`src/rtl/gnss_hq_pkg.sv`:
```
// Shared constants, field widths and state encodings for the HaveQuick-style
// GNSS time-of-day encoder.
package gnss_hq_pkg;

  localparam int WN_W   = 10;
  localparam int TOW_W  = 20;
  localparam int DOW_W  = 3;
  localparam int HT_W   = 2;
  localparam int HU_W   = 4;
  localparam int MT_W   = 3;
  localparam int MU_W   = 4;
  localparam int ST_W   = 3;
  localparam int SU_W   = 4;
  localparam int SYNC_W = 8;

  localparam int PAYLOAD_BITS = WN_W + DOW_W + HT_W + HU_W + MT_W + MU_W + ST_W + SU_W;
  localparam int FRAME_BITS   = 58;

  localparam logic [TOW_W-1:0] SECS_PER_DAY  = 20'd86400;
  localparam logic [TOW_W-1:0] SECS_PER_HOUR = 20'd3600;
  localparam logic [TOW_W-1:0] SECS_PER_MIN  = 20'd60;
  localparam logic [TOW_W-1:0] TOW_MAX       = 20'd604799;

  typedef enum logic [1:0] {
    IDLE,
    LATCH,
    CONVERT,
    SEND
  } hq_state_t;

  // Sub-steps of CONVERT: peel off days, hours, minutes, then split into BCD.
  typedef enum logic [1:0] {
    STEP_DAY,
    STEP_HOUR,
    STEP_MIN,
    STEP_BCD
  } conv_step_t;

endpackage

```
`src/rtl/manchester_tx.sv`:
```
// Serializes a frame MSB first and Manchester-encodes it (IEEE 802.3 polarity:
// a 1 is low then high). The output is registered and idles low.
module manchester_tx
  import gnss_hq_pkg::*;
#(
  parameter int NBITS           = FRAME_BITS,
  parameter int HALF_BIT_CYCLES = 30000
) (
  input  logic             clk_0,
  input  logic             rst_0,
  input  logic             load,
  input  logic [NBITS-1:0] frame,
  output logic             tx,
  output logic             done
);

  localparam int HW = $clog2(HALF_BIT_CYCLES + 1);
  localparam int BW = $clog2(NBITS + 1);
  localparam logic [HW-1:0] HALF_LAST = HW'(HALF_BIT_CYCLES - 1);
  localparam logic [BW-1:0] BIT_LAST  = BW'(NBITS - 1);

  logic [NBITS-1:0] shreg;
  logic [BW-1:0]    bit_cnt;
  logic [HW-1:0]    half_cnt;
  logic             second_half;
  logic             active;

  // Handshake: load is a one-cycle request honoured only while idle; done
  // pulses for exactly one cycle on the edge where tx returns low.
  always_ff @(posedge clk_0 or posedge rst_0) begin
    if (rst_0) begin
      shreg       <= '0;
      bit_cnt     <= '0;
      half_cnt    <= '0;
      second_half <= 1'b0;
      active      <= 1'b0;
      tx          <= 1'b0;
      done        <= 1'b0;
    end else begin
      done <= 1'b0;
      if (load && !active) begin
        shreg       <= frame;
        bit_cnt     <= '0;
        half_cnt    <= '0;
        second_half <= 1'b0;
        active      <= 1'b1;
        tx          <= ~frame[NBITS-1];
      end else if (active) begin
        if (half_cnt == HALF_LAST) begin
          half_cnt <= '0;
          if (!second_half) begin
            second_half <= 1'b1;
            tx          <= shreg[NBITS-1];
          end else if (bit_cnt == BIT_LAST) begin
            active      <= 1'b0;
            second_half <= 1'b0;
            tx          <= 1'b0;
            done        <= 1'b1;
          end else begin
            // Next bit's first half is the complement of that bit.
            bit_cnt     <= bit_cnt + BW'(1);
            shreg       <= {shreg[NBITS-2:0], 1'b0};
            second_half <= 1'b0;
            tx          <= ~shreg[NBITS-2];
          end
        end else begin
          half_cnt <= half_cnt + HW'(1);
        end
      end
    end
  end

endmodule

```
`src/rtl/gnss_havequick_tod_encoder.sv`:
```
// GNSS week/time-of-week to HaveQuick-style TOD frame: latches the time on a
// start edge, converts it by repeated subtraction and sends it Manchester-coded.
module gnss_havequick_tod_encoder
  import gnss_hq_pkg::*;
#(
  parameter int                HALF_BIT_CYCLES = 30000,
  parameter int                PREAMBLE_BITS   = 16,
  parameter logic [SYNC_W-1:0] SYNC_WORD       = 8'hE2
) (
  input  logic             clk_0,
  input  logic             rst_0,
  input  logic             start_0,
  input  logic [WN_W-1:0]  wn10_0,
  input  logic [TOW_W-1:0] tow_sec_0,
  output logic             manchester_out_0
);

  localparam int FRAME_LEN = PREAMBLE_BITS + SYNC_W + PAYLOAD_BITS + 1;

  hq_state_t  state, state_nxt;
  conv_step_t step;

  logic start_q;
  logic trigger;
  logic conv_done;
  logic tx_load;
  logic tx_done;

  logic [WN_W-1:0]  wn_r;
  logic [TOW_W-1:0] rem;
  logic [DOW_W-1:0] dow;
  logic [4:0]       hour;
  logic [5:0]       minute;
  logic [HT_W-1:0]  hour_t;
  logic [MT_W-1:0]  min_t;
  logic [ST_W-1:0]  sec_t;

  logic [PAYLOAD_BITS-1:0] payload;
  logic [FRAME_LEN-1:0]    frame;

  assign trigger = start_0 & ~start_q;

  always_ff @(posedge clk_0 or posedge rst_0) begin
    if (rst_0) begin
      start_q <= 1'b0;
      state   <= IDLE;
    end else begin
      start_q <= start_0;
      state   <= state_nxt;
    end
  end

  // After the BCD split, hour/minute hold units and rem holds second units.
  assign conv_done = (state == CONVERT) && (step == STEP_BCD) &&
                     (hour < 5'd10) && (minute < 6'd10) && (rem < 20'd10);

  always_comb begin
    state_nxt = state;
    tx_load   = 1'b0;
    case (state)
      IDLE:    if (trigger) state_nxt = LATCH;
      LATCH:   state_nxt = (rem > TOW_MAX) ? IDLE : CONVERT;
      CONVERT: begin
        if (conv_done) begin
          tx_load   = 1'b1;
          state_nxt = SEND;
        end
      end
      SEND:    if (tx_done) state_nxt = IDLE;
      default: state_nxt = IDLE;
    endcase
  end

  always_ff @(posedge clk_0 or posedge rst_0) begin
    if (rst_0) begin
      wn_r   <= '0;
      rem    <= '0;
      dow    <= '0;
      hour   <= '0;
      minute <= '0;
      hour_t <= '0;
      min_t  <= '0;
      sec_t  <= '0;
      step   <= STEP_DAY;
    end else begin
      case (state)
        IDLE: begin
          if (trigger) begin
            wn_r   <= wn10_0;
            rem    <= tow_sec_0;
            dow    <= '0;
            hour   <= '0;
            minute <= '0;
            hour_t <= '0;
            min_t  <= '0;
            sec_t  <= '0;
            step   <= STEP_DAY;
          end
        end
        CONVERT: begin
          case (step)
            STEP_DAY: begin
              if (rem >= SECS_PER_DAY) begin
                rem <= rem - SECS_PER_DAY;
                dow <= dow + 3'd1;
              end else begin
                step <= STEP_HOUR;
              end
            end
            STEP_HOUR: begin
              if (rem >= SECS_PER_HOUR) begin
                rem  <= rem - SECS_PER_HOUR;
                hour <= hour + 5'd1;
              end else begin
                step <= STEP_MIN;
              end
            end
            STEP_MIN: begin
              if (rem >= SECS_PER_MIN) begin
                rem    <= rem - SECS_PER_MIN;
                minute <= minute + 6'd1;
              end else begin
                step <= STEP_BCD;
              end
            end
            default: begin
              // All three tens digits are peeled off in parallel.
              if (hour >= 5'd10) begin
                hour   <= hour - 5'd10;
                hour_t <= hour_t + 2'd1;
              end
              if (minute >= 6'd10) begin
                minute <= minute - 6'd10;
                min_t  <= min_t + 3'd1;
              end
              if (rem >= 20'd10) begin
                rem   <= rem - 20'd10;
                sec_t <= sec_t + 3'd1;
              end
            end
          endcase
        end
        default: ;
      endcase
    end
  end

  assign payload = {wn_r, dow, hour_t, hour[3:0], min_t, minute[3:0], sec_t, rem[3:0]};
  assign frame   = {{PREAMBLE_BITS{1'b1}}, SYNC_WORD, payload, ^payload};

  manchester_tx #(
    .NBITS           (FRAME_LEN),
    .HALF_BIT_CYCLES (HALF_BIT_CYCLES)
  ) u_tx (
    .clk_0 (clk_0),
    .rst_0 (rst_0),
    .load  (tx_load),
    .frame (frame),
    .tx    (manchester_out_0),
    .done  (tx_done)
  );

endmodule

```
`config.mk`:
```
export PLATFORM = ihp-sg13g2
export DESIGN_NAME = gnss_havequick_tod_encoder
export DESIGN_NICKNAME = d
export VERILOG_FILES = /design/src/rtl/gnss_hq_pkg.sv /design/src/rtl/manchester_tx.sv /design/src/rtl/gnss_havequick_tod_encoder.sv
export SDC_FILE = /design/constraint.sdc
export NUM_CORES = 1
export LEC_CHECK = 0
export BUFFER_PORTS_ARGS = -buffer_cell sg13g2_buf_2
export CAP_MARGIN = 20
export CORE_MARGIN = 20
export CORE_UTILIZATION = 53
export CTS_BUF_LIST = sg13g2_buf_4 sg13g2_buf_8
export DETAILED_ROUTE_END_ITERATION = 16
export PLACE_DENSITY_LB_ADDON = 0.25
export SYNTH_ARGS = -nofsm -noshare
export SYNTH_HDL_FRONTEND = slang
export SYNTH_SLANG_ARGS = --single-unit
```
`constraint.sdc`:
```
create_clock -name clk_0 -period 6.1 [get_ports clk_0]
set_clock_uncertainty 0.05 [all_clocks]
set_input_delay 0.305 -clock clk_0 [delete_from_list [all_inputs] [get_ports clk_0]]
set_output_delay 0.305 -clock clk_0 [all_outputs]
set_load 0.02 [all_outputs]
```
`ihp-sg13g2_excerpts/config.mk`:
```
# From ihp-sg13g2/config.mk (excerpt)
# A value set with ?= is a default, which the design's own settings replace.
export DONT_USE_CELLS += \
sg13g2_lgcp_1 \
sg13g2_sighold \
sg13g2_slgcp_1 \
sg13g2_dfrbp_2
export IO_PLACER_V ?= Metal2
export IO_PLACER_H ?= Metal3
export CORE_MARGIN ?= 17.5
export PLACE_DENSITY ?= 0.65
export MIN_ROUTING_LAYER    ?= Metal2
export MAX_ROUTING_LAYER    ?= Metal5
```
`ihp-sg13g2_excerpts/tech.lef`:
```
# From ihp-sg13g2/lef/sg13g2_tech.lef (excerpt)
LAYER Metal1
  TYPE ROUTING ;
  DIRECTION HORIZONTAL ;
  PITCH 0.42 ;
  WIDTH 0.16 ;
END Metal1
LAYER Metal2
  TYPE ROUTING ;
  DIRECTION VERTICAL ;
  PITCH 0.48 ;
  WIDTH 0.20 ;
END Metal2
LAYER Metal3
  TYPE ROUTING ;
  DIRECTION HORIZONTAL ;
  PITCH 0.42 ;
  WIDTH 0.20 ;
END Metal3
LAYER Metal4
  TYPE ROUTING ;
  DIRECTION VERTICAL ;
  PITCH 0.48 ;
  WIDTH 0.20 ;
END Metal4
LAYER Metal5
  TYPE ROUTING ;
  DIRECTION HORIZONTAL ;
  PITCH 0.42 ;
  WIDTH 0.20 ;
END Metal5
# From ihp-sg13g2/lef/sg13g2_stdcell.lef (excerpt)
SITE CoreSite
  CLASS CORE ;
  SIZE 0.48 BY 3.78 ;
END CoreSite
```
`ihp-sg13g2_excerpts/setRC.tcl`:
```
# From ihp-sg13g2/setRC.tcl (excerpt)
# kohm/um and pF/um, for estimates until the routed wires are extracted.
set_layer_rc -layer Metal2 -resistance 2.53519E-03 -capacitance 1.69121E-04
set_layer_rc -layer Metal3 -resistance 1.54329E-03 -capacitance 1.82832E-04
set_layer_rc -layer Metal4 -resistance 6.31424E-04 -capacitance 1.66454E-04
set_layer_rc -layer Metal5 -resistance 6.84051E-04 -capacitance 8.57431E-05
set_wire_rc -signal -resistance 2.07259E-03 -capacitance 1.73072E-04
set_wire_rc -clock -resistance 2.48603E-03 -capacitance 1.44812E-04
```
`ihp-sg13g2_excerpts/cells.lib`:
```
/* An excerpt, not the whole library; the values are those that the flow read. Cells: for some kinds
   of gate, the type with the most total area after synthesis of run 1. It also covers part of the
   worst setup path after layout of run 1. Some of that path's arcs have their delay table, in full.
   Further tables are examples, with their first few index points only. Everything else is left out.
   */
/* ihp-sg13g2/lib/sg13g2_stdcell_typ_1p20V_25C.lib */
library (sg13g2_stdcell_typ_1p20V_25C) {
  delay_model : table_lookup;
  capacitive_load_unit (1,pf);
  leakage_power_unit : "1pW";
  time_unit : "1ns";
  voltage_unit : "1V";
  nom_temperature : 25;
  nom_voltage : 1.2;
  operating_conditions (sg13g2_stdcell_typ_1p20V_25C) {
    process : 1;
    temperature : 25;
    voltage : 1.2;
  }
  lu_table_template (TIMING_DELAY_7x7ds1) {
    variable_1 : input_net_transition;
    variable_2 : total_output_net_capacitance;
  }
  power_lut_template (passive_POWER_7x1ds1) {
    variable_1 : input_transition_time;
  }
  cell (sg13g2_dfrbpq_1) {
    area : 48.9888;
    cell_leakage_power : 510.516;
    pin (Q) {
      direction : "output";
      function : "IQ";
      max_capacitance : 0.3;
    }
    pin (CLK) {
      direction : "input";
      capacitance : 0.00276968;
      internal_power () {
        rise_power (passive_POWER_7x1ds1) {
          index_1 ("0.0186, 0.0966, 0.174");
          values ( \
            "0.0110468, 0.0106605, 0.0106869" \
          );
        }
      }
    }
    pin (D) {
      direction : "input";
      capacitance : 0.00141962;
    }
    pin (RESET_B) {
      direction : "input";
      capacitance : 0.00508666;
    }
    ff (IQ,IQN) {
      clear : "RESET_B'";
      clocked_on : "CLK";
      next_state : "D";
    }
  }
  cell (sg13g2_nand2_1) {
    area : 7.2576;
    cell_leakage_power : 81.2456;
    pin (Y) {
      direction : "output";
      function : "!(A*B)";
      max_capacitance : 0.3;
      timing () {
        related_pin : "A";
        timing_sense : negative_unate;
        timing_type : combinational;
        cell_fall (TIMING_DELAY_7x7ds1) {
          index_1 ("0.0186, 0.0966, 0.174, 0.3294, 0.6408, 1.263, 2.5074");
          index_2 ("0.001, 0.0234, 0.039, 0.0648, 0.108, 0.18, 0.3");
          values ( \
            "0.0301493, 0.124142, 0.187883, 0.29313, 0.469409, 0.762919, 1.25192", \
            "0.0529312, 0.165599, 0.230177, 0.335584, 0.511926, 0.805905, 1.2946", \
            "0.0657727, 0.201198, 0.27019, 0.377409, 0.55381, 0.84744, 1.33675", \
            "0.083334, 0.257155, 0.338092, 0.455491, 0.636576, 0.930417, 1.41947", \
            "0.108238, 0.339725, 0.442995, 0.58445, 0.789091, 1.09727, 1.58804", \
            "0.142924, 0.458353, 0.594399, 0.778627, 1.03151, 1.38982, 1.91688", \
            "0.191579, 0.617376, 0.80621, 1.05328, 1.38733, 1.84044, 2.47157" \
          );
        }
      }
    }
    pin (A) {
      direction : "input";
      capacitance : 0.00288593;
    }
    pin (B) {
      direction : "input";
      capacitance : 0.00297812;
    }
  }
  cell (sg13g2_nor2_2) {
    area : 10.8864;
    pin (Y) {
      direction : "output";
      function : "!(A+B)";
      max_capacitance : 0.3;
      timing () {
        related_pin : "A";
        timing_sense : negative_unate;
        timing_type : combinational;
        cell_fall (TIMING_DELAY_7x7ds1) {
          index_1 ("0.0186, 0.0966, 0.174, 0.3294, 0.6408, 1.263, 2.5074");
          index_2 ("0.001, 0.0234, 0.039, 0.0648, 0.108, 0.18, 0.3");
          values ( \
            "0.0236448, 0.0508169, 0.0683908, 0.097183, 0.145152, 0.224997, 0.357875", \
            "0.0488899, 0.091966, 0.11369, 0.145627, 0.195128, 0.275196, 0.407952", \
            "0.0630889, 0.119788, 0.147083, 0.184969, 0.24015, 0.323685, 0.457255", \
            "0.0821447, 0.160538, 0.196736, 0.246165, 0.313683, 0.409898, 0.552432", \
            "0.107761, 0.21851, 0.269656, 0.336558, 0.427792, 0.549322, 0.718819", \
            "0.140389, 0.295625, 0.369342, 0.466302, 0.592059, 0.759088, 0.979223", \
            "0.180284, 0.392225, 0.497334, 0.637543, 0.821696, 1.05597, 1.36156" \
          );
        }
      }
    }
    pin (A) {
      direction : "input";
      capacitance : 0.00580332;
    }
    pin (B) {
      direction : "input";
      capacitance : 0.00560432;
    }
  }
  cell (sg13g2_o21ai_1) {
    area : 9.072;
    cell_leakage_power : 126.64;
    pin (Y) {
      direction : "output";
      function : "!((A1+A2)*B1)";
      max_capacitance : 0.3;
    }
    pin (A1) {
      direction : "input";
      capacitance : 0.00337155;
    }
    pin (A2) {
      direction : "input";
      capacitance : 0.0033406;
    }
    pin (B1) {
      direction : "input";
      capacitance : 0.00320963;
    }
  }
  cell (sg13g2_xnor2_1) {
    area : 14.5152;
    cell_leakage_power : 194.767;
    pin (Y) {
      direction : "output";
      function : "!(A^B)";
      max_capacitance : 0.3;
    }
    pin (A) {
      direction : "input";
      capacitance : 0.00562179;
    }
    pin (B) {
      direction : "input";
      capacitance : 0.00508831;
    }
  }
}
```
Cells and area after synthesis of run 1, for the excerpt's cell types:

Instances and area
* dfrbpq_1: number 140, area of all instances 6858.4 um2
* o21ai_1: number 101, area of all instances 916.3 um2
* nand2_1: number 120, area of all instances 870.9 um2
* xnor2_1: number 49, area of all instances 711.2 um2
* nor2_2: number 2, area of all instances 21.8 um2
* other types (30): number 550, area of all instances 5328.7 um2
* total: number 962, area of all instances 14707.3 um2

Worst setup path after layout of run 1, arc by arc:

Loads are pin plus wire capacitance. Wire resistance can move a delay away from a plain table lookup.

* kind: register to register
* launch clock arrival: 0.3037 ns

Arcs
* dfrbpq_1: timing arc CLK->Q, transitions rise->rise, wire delay to the input 0.0000 ns, input slew 0.0252 ns, fanout 6, load capacitance 0.0226 pF, cell delay 0.2224 ns
* nor2b_1: timing arc B_N->Y, transitions rise->rise, wire delay to the input 0.0002 ns, input slew 0.0986 ns, fanout 8, load capacitance 0.0396 pF, cell delay 0.3305 ns
* nand2_1: timing arc A->Y, transitions rise->fall, wire delay to the input 0.0007 ns, input slew 0.3346 ns, fanout 4, load capacitance 0.0197 pF, cell delay 0.2294 ns
* nor4_2: timing arc B->Y, transitions fall->rise, wire delay to the input 0.0002 ns, input slew 0.1896 ns, fanout 7, load capacitance 0.0380 pF, cell delay 0.3784 ns
* and2_1: timing arc B->X, transitions rise->rise, wire delay to the input 0.0008 ns, input slew 0.3782 ns, fanout 2, load capacitance 0.0134 pF, cell delay 0.2008 ns
* nor2_2: timing arc A->Y, transitions rise->fall, wire delay to the input 0.0002 ns, input slew 0.0712 ns, fanout 2, load capacitance 0.0081 pF, cell delay 0.0527 ns
* buf_1: timing arc A->X, transitions fall->fall, wire delay to the input 0.0001 ns, input slew 0.0725 ns, fanout 8, load capacitance 0.0336 pF, cell delay 0.1542 ns
* buf_1: timing arc A->X, transitions fall->fall, wire delay to the input 0.0005 ns, input slew 0.1098 ns, fanout 6, load capacitance 0.0247 pF, cell delay 0.1485 ns
* buf_1: timing arc A->X, transitions fall->fall, wire delay to the input 0.0002 ns, input slew 0.0831 ns, fanout 8, load capacitance 0.0379 pF, cell delay 0.1681 ns
* buf_1: timing arc A->X, transitions fall->fall, wire delay to the input 0.0008 ns, input slew 0.1227 ns, fanout 6, load capacitance 0.0246 pF, cell delay 0.1519 ns
* nand2_1: timing arc B->Y, transitions fall->rise, wire delay to the input 0.0001 ns, input slew 0.0830 ns, fanout 1, load capacitance 0.0034 pF, cell delay 0.0562 ns
* nand2_1: timing arc A->Y, transitions rise->fall, wire delay to the input 0.0000 ns, input slew 0.0397 ns, fanout 1, load capacitance 0.0030 pF, cell delay 0.0450 ns

* data arrival time: 2.4454 ns
* data required time: 6.2303 ns
* setup slack: 3.7849 ns

==> results.json, run 1 <==
{
  "status": "finished with violations",
  "violations": "max-fanout violations",
  "syn_area_sq_um": 14700,
  "yosysSeqAreaShare_pct": 46.6,
  "min_path_cells": 1,
  "track_usage_pct": 8.39,
  "drv_fanout": 1,
  "worstPathRequired_ps": 6230,
  "reg2reg_to": "u_tx.shreg[21]",
  "hold_violations": 0,
  "layout.nets": 1073,
  "tns_ps": 0,
  "netlist.area_leader.share_pct": 46.6,
  "grt_overflow": 0,
  "power.density_nw_per_um2": 204,
  "dominantRegCellSynth": "dfrbpq_1",
  "drtIter0Drc": 396,
  "synth_cell_types": 35,
  "worst_pin_slew_ps": 454,
  "busiest_layer": "Metal2",
  "vdd_ir_drop_max_mv": 4.51,
  "grt_pass1_vias": 7013,
  "holdBufCountCts": 0,
  "synth_nets": 995,
  "io_buffer_count": 33,
  "synthTopCellsByArea": "dfrbpq_1 (47%), o21ai_1 (6.2%), nand2_1 (5.9%), xnor2_1 (4.8%), a21oi_1 (4.3%)",
  "wl_per_cell_um": 25.2,
  "path_class": "flip-flop to flip-flop",
  "post-route-period-util_pct": 38.0,
  "cts_setup_buffers": 0,
  "grt_use_metal2_pct": 20.5,
  "setup_viol": 0,
  "yosys-top-cells-count": "dfrbpq_1 (140), nand2_1 (120), o21ai_1 (101)",
  "diodes": 0,
  "synthCells": 962,
  "critPathMaxFanout": 8,
  "fp-row-count": 43,
  "drive_above_1_share_pct": 8.67,
  "die_x_um": 207,
  "start_util_pct": 54.5,
  "metal4_usage_pct": 0.105,
  "synth.avg_cell_area_sq_um": 15.3,
  "hold_class": "input port to flip-flop",
  "globalplace.congestion": 0.477,
  "p_leak_nw": 775,
  "drtAntennaViolNets": 0,
  "cts_made_buffers": 49,
  "clock.fmax_mhz": 432,
  "nWellTaps": 0,
  "yosysWarnings": 1,
  "start_kind": "flip-flop",
  "core_area_sq_um": 27000,
  "synth_most_common_cell": "dfrbpq_1",
  "min_to": "start_q",
  "antenna_found_initial": 0,
  "place_area_sq_um": 14800,
  "metal3_usage_pct": 13.7,
  "drt_pass1_iterations": 4,
  "clk_latency_ps": 310,
  "clock-root-buffer": "buf_8",
  "grt_pass1_wl_um": 42700,
  "drv_cap": 0,
  "cts_sinks": 140,
  "fin_area_sq_um": 16000,
  "wl_um": 26500,
  "cts_tree": "built",
  "io_pins": 34,
  "syn_to_final_growth_pct": 9.05,
  "synth_seq_cells": 140,
  "viasPerCell": 6.75,
  "fillCellCount": 1415,
  "hold_start": "start_0",
  "clk_pin_slew_worst_paths_ps": 30,
  "endpoint_kind": "flip-flop",
  "slew_headroom_pct": 81.9,
  "reg2reg_from": "state[1]",
  "grt_max_degree": 17,
  "rsz0062_at_grt": "false",
  "total_power_w": 0.00328,
  "clock_path_buffers": 3,
  "vias": 7089,
  "cts_max_level": 5,
  "r2r_slack_ps": 3780,
  "dieArea_sq_um": 42700,
  "period_needed_ps": 2320,
  "hpwl_um": 19500,
  "route.detailed.drc": 0,
  "hold_ws_ps": 45.7,
  "reg2reg_depth": 11,
  "cts_resized": 0,
  "final_max_slew_viol_count": 0,
  "fp.dieH_um": 207,
  "synth_largest_area_cell": "dfrbpq_1",
  "cp.arrival_ps": 2450
}
-- kinds of logic after synthesis --
family | synth area share [%]
simple gates | 20.2
compound gates | 17.5
flops | 46.6
buf+inv | 7.20
xor+xnor | 6.12
mux | 2.34
-- per-stage QoR --
| step | setup slack (ps) | cells | util (%) |
|---|---|---|---|
| floorplan | 3150 | 962 | - |
| global placement | 3900 | 989 | 54.9 |
| detailed placement | 3810 | 989 | 54.9 |
| CTS | 3780 | 1050 | 59.4 |
| global route | 3570 | 1050 | 59.4 |
| finish | 3780 | 1050 | 59.4 |
-- cell usage in the layout (no fill, tap or decap), types with 2 or more instances in the layout --
master | synthesis | routed
nor3_2 | 2 | 2
nand2_1 | 120 | 120
nor2_1 | 66 | 66
a221oi_1 | 8 | 8
nand4_1 | 14 | 14
mux2_1 | 19 | 19
nand3b_1 | 4 | 4
inv_1 | 36 | 48
and3_1 | 4 | 4
dfrbpq_1 | 140 | 140
or3_1 | 2 | 2
o21ai_1 | 101 | 101
nor2_2 | 2 | 2
nand3_1 | 43 | 43
buf_2 | 25 | 33
a21oi_1 | 70 | 70
nor4_2 | 2 | 2
buf_1 | 67 | 93
nor2b_1 | 7 | 7
and2_1 | 13 | 13
xnor2_1 | 49 | 49
a22oi_1 | 53 | 53
nor3_1 | 33 | 33
nand2b_1 | 13 | 13
a21o_1 | 26 | 26
buf_8 | 2 | 49
and4_1 | 4 | 4
nor4_1 | 10 | 10
or2_1 | 6 | 6
xor2_1 | 13 | 13
-- area by class of cell --
cell class / count / area [sq um] / share of cell area, %
Clock buffer: 49 / 1160 / 7.21
Sequential cell: 140 / 6860 / 42.8
Inverter: 36 / 196 / 1.22
Multi-Input combinational cell: 687 / 6790 / 42.3
Clock inverter: 12 / 65.3 / 0.407
Timing Repair Buffer: 126 / 974 / 6.07
-- per-layer routing --
layer / wire length [um] / part of all wire (%) / up-vias
Metal1: - / - / 3588
Metal2: 13400 / 51 / 3279
Metal5: 13 / 0.049 / -
Metal3: 12000 / 45 / 218
Metal4: 1040 / 3.9 / 4
-- worst max-delay path by stage --
stage                     end  slack, ps        startpoint
6_report       u_tx.shreg[21]       3780          state[1]
5_1_grt        u_tx.shreg[24]       3570          state[1]
4_1_cts        u_tx.shreg[24]       3780          state[1]
3_5_place_dp   u_tx.shreg[24]       3810           rem[11]
3_3_place_gp   u_tx.shreg[21]       3900  u_tx.half_cnt[8]
2_1_floorplan          dow[0]       3150             rst_0
-- state kept, by name, indices dropped and copies added (netlist names) --
signal,count
u_tx.done,1
u_tx.bit_cnt,6
hour,5
u_tx.active,1
u_tx.second_half,1
rem,20
minute,6
state,2
wn_r,10
min_t,3
hour_t,2
step,2
u_tx.half_cnt,15
u_tx.tx,1
start_q,1
dow,3
u_tx.shreg,58
sec_t,3
-- worst max-delay path: stages, from the launching register on --
cell and delay [ps]:
dfrbpq_1 220, nor2b_1 330, nand2_1 230, nor4_2 380, and2_1 200, nor2_2 50, buf_1 150, buf_1 150
buf_1 170, buf_1 150, nand2_1 60, nand2_1 40
-- power breakdown --
group	total (W)	internal (W)	switching [W]
sequential	0.00159	0.00146	0.000130
combinational	0.000794	0.000336	0.000457
clock	0.000896	0.000593	0.000303
Note: power is estimated with default switching activity, not from simulation.
==> run 2: changes to the inputs <==
- clock period: 6.1 -> 1.9 ns (I/O delays scaled with it)
==> run 2 against run 1 <==
Core utilization rose by 2.8 points. Global-route usage rose by 0.45 points. Design area rose by 4.8%. Wire length rose by 5.1%. Critical path type unchanged. Die area did not move. Via count rose by 1.8%. Sequential cell count did not move. Count of clock-buffer cells in the layout did not move. Fmax rose by 32%. The run still ends with max-fanout violations unresolved. Combinational power rose to 3.4 times the previous value.
==> results.json, run 2 (same netlist as run 1, synthesis figures left out) <==
{
  "path_delay_family": "simple AND/OR/NAND/NOR gates",
  "final_common_cell": "dfrbpq_1",
  "critPathMaxFanout": 6,
  "period_needed_ps": 1760,
  "start_kind": "flip-flop",
  "power.density_nw_per_um2": 635,
  "path_buf_inv": 2,
  "cp.arrival_ps": 1890,
  "track_usage_pct": 8.84,
  "drive_above_1_share_pct": 9.69,
  "worst_pin_slew_ps": 336,
  "layout.nets": 1137,
  "rsz0062_at_grt": "false",
  "registers.top_by_ff_count": "u_tx.shreg",
  "path_class": "flip-flop to flip-flop",
  "tns_ps": 0,
  "min_path_cells": 4,
  "grt_pass1_vias": 7196,
  "clk_pin_slew_worst_paths_ps": 30,
  "hold_class": "input port to flip-flop",
  "cts_tree": "built",
  "vdd_ir_drop_max_mv": 8.88,
  "reg2reg_to": "rem[19]",
  "drt_pass1_iterations": 5,
  "clk_latency_ps": 310,
  "route.detailed.drc": 0,
  "power.share.sequential_pct": 47.2,
  "min_to": "rem[17]",
  "core_area_sq_um": 27000,
  "globalplace.congestion": 0.477,
  "die_x_um": 207,
  "cts_sinks": 140,
  "cts_max_level": 5,
  "vias": 7215,
  "fp-row-count": 43,
  "start_util_pct": 54.5,
  "clock_path_buffers": 3,
  "largest_reg_flops": 58,
  "place_area_sq_um": 15100,
  "reg2reg_from": "rem[11]",
  "slew_headroom_pct": 86.6,
  "clock.fmax_mhz": 570,
  "nWellTaps": 0,
  "final_cell_mix": "dfrbpq_1 (140), buf_1 (121), nand2_1 (119)",
  "post-route-period-util_pct": 92.4,
  "p_comb_share_pct": 25.6,
  "fp.dieH_um": 207,
  "drtAntennaViolNets": 0,
  "crit_slowest_cell": "dfrbpq_1",
  "drv_cap": 0,
  "switchingPower_w": 0.00293,
  "drv_fanout": 1,
  "viasPerCell": 6.48,
  "dieArea_sq_um": 42700,
  "p_leak_nw": 735,
  "final_max_slew_viol_count": 0,
  "hold_start": "tow_sec_0[17]",
  "worstPathRequired_ps": 2040,
  "status": "finished with violations",
  "reg2reg_depth": 9,
  "drtIter0Drc": 394,
  "io_buffer_count": 33,
  "max_stage_delay_ps": 250,
  "reg_top3": "u_tx.shreg: 58 flops, rem: 20 flops, u_tx.half_cnt: 15 flops",
  "syn_to_final_growth_pct": 14.3,
  "cts_made_buffers": 49,
  "hold_violations": 0,
  "cell_internal_pwr_w": 0.00775,
  "grt_pass1_wl_um": 44700,
  "wl_um": 27800,
  "grt_overflow": 0,
  "clock-root-buffer": "buf_8",
  "path_common_cell": "buf_1",
  "endpoint_kind": "flip-flop",
  "swShare_pct": 27.4,
  "setup_viol": 0,
  "finish.utilization_pct": 62.3,
  "crit_chain": "nor3_2, buf_1, a21oi_2, o21ai_1, nand4_1, and2_1, buf_1, nand2b_1, a21o_1",
  "antenna_found_initial": 0,
  "io_pins": 34,
  "hpwl_um": 20300,
  "violations": "max-fanout violations",
  "wl_per_cell_um": 25.0,
  "grt_max_degree": 17,
  "p_clk_share_pct": 27.3,
  "fin_area_sq_um": 16800,
  "r2r_slack_ps": 140,
  "diodes": 0
}
## run 2: cell types whose count changed in the layout (fill, tap and decap cells not counted), moves of 3 or more
cell           previous run  this run
nor4_2                    2         5
buf_2                    33        43
dlygate4sd3_1             0        25
nor4_1                   10         7
buf_1                    93       121
## run 2: final cells by class
type                    count  area (sq um)
repair buffers            190          1700
clock inverters            12          65.3
multi-input cells         687          6830
fillers                  1403         10200
clock buffers              49          1160
inverters                  36           198
flip-flops and latches    140          6860
## run 2: what timing repair did
item                                   in CTS  in global routing
setup buffers                               0                  1
hold buffers                               25                  0
gates resized for setup                     0                  6
setup endpoints to repair                   0                 34
endpoints found under the hold margin      25                  0
## run 2: power groups by stage
stage | Combinational, W | Clock, W | Sequential, W
global route | 0.00304 | 0.00308 | 0.00508
CTS | 0.00270 | 0.00292 | 0.00503
finish | 0.00273 | 0.00291 | 0.00504
global placement | 0.00263 | 0 | 0.00505
detailed placement | 0.00265 | 0 | 0.00506
floorplan | 0.00235 | 0 | 0.00484
## run 2: worst register-to-register path, stage delays in order (launching register included)
cell	delay, ps
dfrbpq_1	250
nor3_2	150
buf_1	160
a21oi_2	130
o21ai_1	170
nand4_1	190
and2_1	190
buf_1	160
nand2b_1	70
a21o_1	110
## run 2: worst max path at each step
stage | start | endpoint | slack (ps) | depth (start not counted)
2_1_floorplan | u_tx.half_cnt[1] | u_tx.half_cnt[14] | 190 | 12
4_1_cts | rem[9] | sec_t[2] | 70 | 8
6_report | rem[11] | rem[19] | 140 | 9
5_1_grt | rem[10] | rem[7] | 3 | 9
3_5_place_dp | rem[9] | sec_t[2] | 90 | 8
3_3_place_gp | rem[11] | rem[17] | 130 | 9
## run 2: metal layers
metal	global-route usage (%)	vias to the layer above	routed length, um
Metal5	0	-	5
Metal2	22.4	3302	14700
Metal4	0	2	947
Metal3	13.9	190	12200
Metal1	-	3721	-
## run 2: per-stage QoR
step           setup WS, ps  hold WS [ps]  cells  power (W)
2_1_floorplan           186          77.2    962    0.00719
3_3_place_gp            128           144   1027    0.00768
3_5_place_dp           89.8           146   1027    0.00772
4_1_cts                71.3          9.40   1113     0.0107
5_1_grt                2.98          29.8   1114     0.0112
6_report                145          26.2   1114     0.0107
